**config.mk**
```make
export PLATFORM = asap7
export DESIGN_NAME = commutator_out
export DESIGN_NICKNAME = d
export VERILOG_FILES = /design/src/rtl/commutator_out.sv
export SDC_FILE = /design/constraint.sdc
export NUM_CORES = 1
export LEC_CHECK = 0
export ABC_AREA = 1
export BUFFER_PORTS_ARGS = -buffer_cell BUFx4_ASAP7_75t_R
export CORE_MARGIN = 1.5
export CORE_UTILIZATION = 50
export CORNER = TC
export CTS_CLUSTER_SIZE = 28
export DETAILED_ROUTE_END_ITERATION = 12
export GPL_ROUTABILITY_DRIVEN = 1
export PLACE_DENSITY = 0.68
export SLEW_MARGIN = 0
export SYNTH_ARGS = -nofsm -noshare
export SYNTH_HDL_FRONTEND = slang
export SYNTH_SLANG_ARGS = --single-unit
```
**constraint.sdc**
```tcl
# times in ps, capacitances in fF
create_clock -name clk -period 619 [get_ports clk]
set_input_delay 61.9 -clock clk [delete_from_list [all_inputs] [get_ports clk]]
set_output_delay 61.9 -clock clk [all_outputs]
set_load 1 [all_outputs]
```
**src/rtl/commutator_out.sv**
```systemverilog
// commutator_out: output commutator of the radix-4 MDC FFT.
// Collects BLK quads (four complex lanes each) into one of two banks. Each full
// bank is replayed as one lane-major serial stream of 4*BLK words: lane1 q0..q(BLK-1),
// then lane2, lane3 and lane4. While one bank is being read, the other can be written.
// Optional feature: define COMMUTATOR_OUT_LAST_EN to add out_last. It is high on the
// final word of every frame.
module commutator_out #(
  parameter int WL  = 16,
  parameter int BLK = 4
) (
  input  logic          clk,
  input  logic          rst,
  input  logic          Enable,
  input  logic          in_valid,
  output logic          in_ready,
  input  logic [WL-1:0] in1_r,
  input  logic [WL-1:0] in1_i,
  input  logic [WL-1:0] in2_r,
  input  logic [WL-1:0] in2_i,
  input  logic [WL-1:0] in3_r,
  input  logic [WL-1:0] in3_i,
  input  logic [WL-1:0] in4_r,
  input  logic [WL-1:0] in4_i,
  output logic [WL-1:0] out_r,
  output logic [WL-1:0] out_i,
  output logic          out_valid,
  input  logic          out_ready
`ifdef COMMUTATOR_OUT_LAST_EN
  ,
  output logic          out_last
`endif
);

  localparam int IW = (BLK > 1) ? $clog2(BLK) : 1;
  localparam logic [IW-1:0] LAST_IDX = IW'(BLK - 1);

  typedef enum logic {IDLE, STREAM} state_t;

  logic [WL-1:0] bank_r_q [2][4][BLK];
  logic [WL-1:0] bank_i_q [2][4][BLK];

  logic          wbank_q, wbank_d;
  logic [IW-1:0] widx_q, widx_d;
  logic          rbank_q, rbank_d;
  logic [1:0]    rlane_q, rlane_d;
  logic [IW-1:0] ridx_q, ridx_d;
  logic [1:0]    full_q, full_d;
  state_t        state_q, state_d;
  logic [WL-1:0] out_r_q, out_r_d;
  logic [WL-1:0] out_i_q, out_i_d;
  logic          out_valid_q, out_valid_d;

  logic wr_fire, wr_fill, fill_rbank, fill_other;
  logic advance, rd_avail, rd_fire, rd_last;

  // Handshake and read-availability decode shared by all processes below
  always_comb begin
    in_ready   = Enable & ~full_q[wbank_q];
    wr_fire    = in_valid & in_ready;
    wr_fill    = wr_fire & (widx_q == LAST_IDX);
    fill_rbank = wr_fill & (wbank_q == rbank_q);
    fill_other = wr_fill & (wbank_q != rbank_q);
    advance    = Enable & (~out_valid_q | out_ready);
    rd_avail   = (state_q == STREAM) | full_q[rbank_q] | fill_rbank;
    rd_fire    = advance & rd_avail;
    rd_last    = (rlane_q == 2'd3) & (ridx_q == LAST_IDX);
  end

  // Write pointer: step through the quads of a frame and swap banks after the last quad
  always_comb begin
    wbank_d = wbank_q;
    widx_d  = widx_q;
    if (wr_fire) begin
      if (wr_fill) begin
        widx_d  = '0;
        wbank_d = ~wbank_q;
      end else begin
        widx_d = widx_q + 1'b1;
      end
    end
  end

  // Bank full flags: set by the filling write and cleared by the final read; the two events can occur together
  always_comb begin
    full_d = full_q;
    if (wr_fill) full_d[wbank_q] = 1'b1;
    if (rd_fire && rd_last) full_d[rbank_q] = 1'b0;
  end

  // Read FSM: walk the bank lane-major, then continue straight into the other bank if it is ready
  always_comb begin
    state_d = state_q;
    rbank_d = rbank_q;
    rlane_d = rlane_q;
    ridx_d  = ridx_q;
    case (state_q)
      IDLE: begin
        if (rd_fire) begin
          state_d = STREAM;
          ridx_d  = ridx_q + 1'b1;
        end
      end
      STREAM: begin
        if (rd_fire) begin
          if (rd_last) begin
            ridx_d  = '0;
            rlane_d = 2'd0;
            rbank_d = ~rbank_q;
            state_d = (full_q[~rbank_q] | fill_other) ? STREAM : IDLE;
          end else if (ridx_q == LAST_IDX) begin
            ridx_d  = '0;
            rlane_d = rlane_q + 2'd1;
          end else begin
            ridx_d = ridx_q + 1'b1;
          end
        end
      end
      default: state_d = IDLE;
    endcase
  end

  // Output register: load the next word when the consumer can take it, otherwise hold
  always_comb begin
    out_r_d     = out_r_q;
    out_i_d     = out_i_q;
    out_valid_d = out_valid_q;
    if (advance) begin
      out_valid_d = rd_fire;
      if (rd_fire) begin
        out_r_d = bank_r_q[rbank_q][rlane_q][ridx_q];
        out_i_d = bank_i_q[rbank_q][rlane_q][ridx_q];
      end
    end
  end

  // Bank storage: one quad per accepted transfer; contents are not reset
  always_ff @(posedge clk) begin
    if (wr_fire) begin
      bank_r_q[wbank_q][0][widx_q] <= in1_r;
      bank_i_q[wbank_q][0][widx_q] <= in1_i;
      bank_r_q[wbank_q][1][widx_q] <= in2_r;
      bank_i_q[wbank_q][1][widx_q] <= in2_i;
      bank_r_q[wbank_q][2][widx_q] <= in3_r;
      bank_i_q[wbank_q][2][widx_q] <= in3_i;
      bank_r_q[wbank_q][3][widx_q] <= in4_r;
      bank_i_q[wbank_q][3][widx_q] <= in4_i;
    end
  end

  // Pointer, flag, FSM and output state registers
  always_ff @(posedge clk or posedge rst) begin
    if (rst) begin
      wbank_q     <= 1'b0;
      widx_q      <= '0;
      rbank_q     <= 1'b0;
      rlane_q     <= 2'd0;
      ridx_q      <= '0;
      full_q      <= 2'b00;
      state_q     <= IDLE;
      out_r_q     <= '0;
      out_i_q     <= '0;
      out_valid_q <= 1'b0;
    end else begin
      wbank_q     <= wbank_d;
      widx_q      <= widx_d;
      rbank_q     <= rbank_d;
      rlane_q     <= rlane_d;
      ridx_q      <= ridx_d;
      full_q      <= full_d;
      state_q     <= state_d;
      out_r_q     <= out_r_d;
      out_i_q     <= out_i_d;
      out_valid_q <= out_valid_d;
    end
  end

  assign out_r     = out_r_q;
  assign out_i     = out_i_q;
  assign out_valid = out_valid_q;

`ifdef COMMUTATOR_OUT_LAST_EN
  logic out_last_q, out_last_d;

  // Frame-end marker travels with the word it belongs to
  always_comb begin
    out_last_d = out_last_q;
    if (advance) out_last_d = rd_fire & rd_last;
  end

  // Frame-end marker register
  always_ff @(posedge clk or posedge rst) begin
    if (rst) out_last_q <= 1'b0;
    else     out_last_q <= out_last_d;
  end

  assign out_last = out_last_q;
`endif

endmodule
```
== Word level (Yosys, flattened, before mapping) ==
Memories as Yosys holds them, arrays and structs flattened.
Cells that the tools add are included.
W data, S select, Z words.
Storage, ports and cells
  bits in registers: 44
  RAM bits: 1024
  input bits: 133
  output and inout port bits: 34
  word-level logic and storage cells: 105
  memories: 2
Memory list
  bank_i_q: words 2, bits a word 256, read ports 1, clocked after Yosys merged registers in 0, wr ports 1, RTL line 40  | logic [WL-1:0] bank_i_q [2][4][BLK];
  bank_r_q: words 2, bits a word 256, read ports 1, clocked after Yosys merged registers in 0, wr ports 1, RTL line 39  | logic [WL-1:0] bank_r_q [2][4][BLK];
Operators by class
  $add $sub $neg: 3
  $lt $le $gt $ge: 9
  equal/unequal tests: 7
  muxes and demuxes: 41
  bitwise logic cells: 23
  reductions and logical operators: 10
Operators with widths (count)
  $mux W64: 5
  $bmux W64 S2: 2
  $mux W16: 5
  $bmux W16 S2: 2
  $demux W16 S2: 1
  $mux W2: 9
  $mux W1: 13
  $ge A3 B3 Y1 const B: 3
  $not A2 Y3: 3
  $and A1 B1 Y1: 8
  $add A2 B1 Y2 const B: 3
  $eq A2 B2 Y1 const B: 3
  $lt A1 B2 Y1 const B: 3
  $reduce_and A2 Y1: 3
  $reduce_and A3 Y1: 2
  $not A1 Y1: 5
  $logic_and A1 B1 Y1: 4
  $or A1 B1 Y1: 4
  $pmux W2 S2: 1
  $lt A3 B1 Y1 const B: 1
  $and A2 B2 Y2: 1
  $demux W1 S1: 2
  $ge A1 B1 Y1 const B: 2
  $ne A2 B1 Y1 const B: 1
  other kinds (7): 7

== Depth between registers and ports, before layout ==
  depth after elaboration: 12
  mapped depth: 12
  gate-level depth less buffers: 9

== Least setup slack after synthesis ==
Ideal clock, no wire load.
  path kind: reg2reg
  from: reg full_q[0]
  to: mem bank_i_q[0][104] (netlist name)
  setup time: 18.1 ps
  arrival time: 298.1 ps
  required time: 600.9 ps
  setup slack: 302.8 ps
  stages on the path, launching flop included: 9
  path buffers: 2
  clock period less this slack: 316.2 ps
  path through: DFFASRHQNx1 -> INVx1 -> AOI211x1 -> NAND2x2 -> NOR2x2 -> NAND2x2 -> BUFx3 -> BUFx2 -> OA21x2
On the way
  longest elaborated chain between the ends: 7
Ends and longest elaborated chain
  start: declaration: RTL line 47  | logic [1:0] full_q, full_d;
  start signal: assignment: RTL line 169  | full_q <= full_d;
  $mux W1 (implied by the code) (2 in a row): RTL line 58  | in_ready = Enable & ~full_q[wbank_q];
  $not A1 Y1: RTL line 58
  $and A1 B1 Y1: RTL line 58
  $and A1 B1 Y1: RTL line 59  | wr_fire = in_valid & in_ready;
  $mux W1: RTL line 138  | if (wr_fire) begin
  $mux W64 (implied by the code): RTL line 144  | bank_i_q[wbank_q][2][widx_q] <= in3_i;
  end: declaration: RTL line 40
Every way passes these cells. The select of a mux whose other input is x is not followed.

== Worst setup path after layout ==
  from: reg wbank_q
  to: mem bank_r_q[1][185] (netlist name)
On the way
  longest elaborated chain between the ends: 7
Ends and longest elaborated chain
  start: declaration: RTL line 42  | logic wbank_q, wbank_d;
  start signal: assignment: RTL line 164  | wbank_q <= wbank_d;
  $mux W1 (implied by the code) (2 in a row): RTL line 58
  $not A1 Y1: RTL line 58
  $and A1 B1 Y1: RTL line 58
  $and A1 B1 Y1: RTL line 59
  $mux W1: RTL line 138
  $mux W64 (implied by the code): RTL line 141  | bank_r_q[wbank_q][1][widx_q] <= in2_r;
  end: declaration: RTL line 39
Parallel ways exist; a longest one is shown, timed or not. The select of a mux whose other input is x is not followed.

==> impl_metrics.json <==
{
  "setup_tns_ps": 0,
  "hold_viol_final": 0,
  "ir_drop_mv": 9.02,
  "start_util_pct": 50.5,
  "cpPeakStageDelay_ps": 106,
  "mostFrequentLayoutCell": "DFFHQNx1",
  "die_h_microns": 42.5,
  "powerDensity_nw_per_um2": 13800,
  "dp_hpwl_mm": 11.3,
  "yosysUniqueCellTypes": 30,
  "fmaxAchievable_mhz": 1890,
  "root_buffer": "BUFx8",
  "path_delay_family": "simple AND/OR/NAND/NOR gates",
  "critPathSlowestCell": "DFFASRHQNx1",
  "rsz0062_at_grt": "no",
  "period_share_pct": 85.4,
  "crit_fanout": 59,
  "rows": 145,
  "worstHoldPathType": "primary input to register",
  "synth_top_flop_cell": "DFFHQNx1",
  "cts_sinks": 1068,
  "clk_pin_slew_ps": 19,
  "dieArea_sq_um": 1810,
  "ctsResizeCount": 0,
  "failed_checks": "slew limit",
  "finalNetCount": 6298,
  "status": "finished, violations left",
  "post_cts.repair.setup_buffers": 0,
  "syn-instance-count": 6005,
  "p_leak_nw": 664,
  "final_cell_mix": "DFFHQNx1 (1024), NAND2x1 (1010), NOR2x1 (965)",
  "critPathBufInv": 2,
  "dieWidth_microns": 42.5,
  "syn_area_per_cell_sq_um": 0.130,
  "worstPathArrival_ps": 625,
  "wl_m4_mm": 1.84,
  "via_per_inst": 7.77,
  "drv_slew": 63,
  "wl_per_cell_microns": 2.74,
  "drt_iter0_markers": 911,
  "drc": 0,
  "grt_max_degree": 120,
  "holdBufCountCts": 306,
  "first_global_vias": 43928,
  "htreeDepth": 2,
  "worstSetupPathType": "register to register",
  "grt_remaining_overflow": 0,
  "ys_seq_area_share_pct": 40.4,
  "antenna_left": 0,
  "maxCapViolCount": 0,
  "crit_chain": "OAI21x1 -> AOI21x1 -> NAND2x1 -> OR4x1 -> BUFx24 -> BUFx24 -> NAND2x1 -> OAI21x1",
  "slew_headroom_pct": -19.9,
  "synth_area_sq_um": 781,
  "clk_latency_ps": 114,
  "utilization_pct": 53.5,
  "wirelength_m2_mm": 7.89,
  "clock_skew_ps": 12.8,
  "setup_ws_ps": 90.6,
  "dr.pass1.iters": 4,
  "portBuffers": 166,
  "synthArstFlopShare_pct": 4.12,
  "ys_seq_elements": 1068,
  "cts_tree": "done",
  "grt_pass1_wl_mm": 26.7,
  "required_ps": 716,
  "grt_use_total_pct": 11.8,
  "via_count": 51085,
  "end_kind": "register",
  "antenna_cells": 0,
  "ys.warnings.count": 1,
  "dp_slack_ps": 146,
  "core_sq_um": 1550,
  "top_layer": "M5",
  "cp-start-kind": "register",
  "period_minus_slack_ps": 528,
  "cts_buffers": 58,
  "routed_wl_mm": 18.0,
  "drive_above_1_share_pct": 18.2,
  "worstMarginPinSlew_ps": 384,
  "syn_to_final_growth_pct": 5.75,
  "setup_viol": 0,
  "gp_congestion": 0.564,
  "ctsLongestPathBuffers": 3,
  "io_pins": 167,
  "wl_m3_mm": 8.05
}
[logic make-up (layout without fill, tap and decap cells)]
| kind of cell | Yosys count | in the layout | share of synthesized area [%] |
|---|---|---|---|
| other | 1 | 44 | 0.00560 |
| xor gates and xnor gates | 7 | 7 | 0.144 |
| and+or+nand+nor | 2256 | 2256 | 25.6 |
| AOI/OAI and AO/OA | 1832 | 1832 | 26.1 |
| buffers and inverters | 841 | 1005 | 7.74 |
| DFF | 1068 | 1068 | 40.4 |
[synth_stat cells (3+ instances only)]
| cell type | instances | area [sq um] |
|---|---|---|
| OR3x1 | 32 | 2.80 |
| NAND2x2 | 5 | 0.729 |
| BUFx2 | 295 | 21.5 |
| BUFx4f | 19 | 2.22 |
| OAI21x1 | 499 | 58.2 |
| AOI211x1 | 19 | 3.32 |
| NOR2x1 | 965 | 84.4 |
| OAI22x1 | 64 | 9.33 |
| AND2x2 | 204 | 17.8 |
| NOR2x2 | 3 | 0.437 |
| BUFx5 | 6 | 0.700 |
| NAND2x1 | 1010 | 88.4 |
| INVx1 | 335 | 14.7 |
| OA21x2 | 238 | 24.3 |
| NAND3x1 | 32 | 5.13 |
| BUFx3 | 144 | 12.6 |
| BUFx12f | 24 | 6.30 |
| AO21x1 | 317 | 27.7 |
| XOR2x2 | 6 | 0.962 |
| AOI21x1 | 694 | 80.9 |
| BUFx6f | 16 | 2.33 |
| OR4x1 | 4 | 0.408 |
| DFFASRHQNx1 | 44 | 16.7 |
| DFFHQNx1 | 1024 | 299 |
[flip-flops by register name, indices dropped and copies added, names as in the netlist]
| name | count |
|---|---|
| bank_r_q | 512 |
| wbank_q | 1 |
| state_q | 1 |
| bank_i_q | 512 |
| full_q | 2 |
| out_valid | 1 |
| rbank_q | 1 |
| widx_q | 2 |
| rlane_q | 2 |
| out_r | 16 |
| out_i | 16 |
| ridx_q | 2 |
[power breakdown]
part / leakage, nW / total (W) / internal [W] / switching [W]
combinational: 388 / 0.00518 / 0.00220 / 0.00298
clock: 37.1 / 0.00153 / 0.000793 / 0.000734
sequential: 240 / 0.00471 / 0.00396 / 0.000758
[through the flow]
step	area (sq um)	total power [W]	instances	hold slack, ps
4_1_cts	824	0.0114	6570	0.198
5_1_grt	826	0.0118	6575	0.829
3_3_place_gp	777	0.00985	6157	51.2
6_report	826	0.0114	6575	10.7
2_1_floorplan	783	0.00921	6048	50.1
3_5_place_dp	777	0.00988	6157	51.7
[final timing paths]
check	start	endpoint	slack (ps)	cells after the start
max in group asynchronous	rst	out_i[13]	468	5
max reg2reg	wbank_q	bank_r_q[1][185]	91	8
min in group asynchronous	rst	out_r[7]	14	4
max	wbank_q	bank_r_q[1][185]	91	8
min reg2reg	bank_r_q[0][58]	bank_r_q[0][58]	51	1
min	in2_r[13]	bank_r_q[1][157]	11	4
[per-layer routing]
layer,global-route usage [%],up-vias
M1,-,19483
M2,31.8,28925
M3,21.7,2459
M4,2.77,218
M5,1.29,0
M6,0,0
M7,0,-
[cell type report]
| class | instances | area [sq um] |
|---|---|---|
| clock inverter | 10 | 1.33 |
| clock buffer | 97 | 23.5 |
| multi-input combinational | 4095 | 405 |
| tie | 44 | 1.92 |
| inverter | 336 | 14.8 |
| tap | 363 | 10.6 |
| sequential | 1068 | 315 |
| fill | 8069 | 719 |
| timing repair buffer | 562 | 53.2 |
[worst min-delay path: stages]
cell and delay [ps]:
BUFx2 15, BUFx4 26, INVx1 21, OAI21x1 12
No activity file was read; power rests on OpenSTA's default activity.
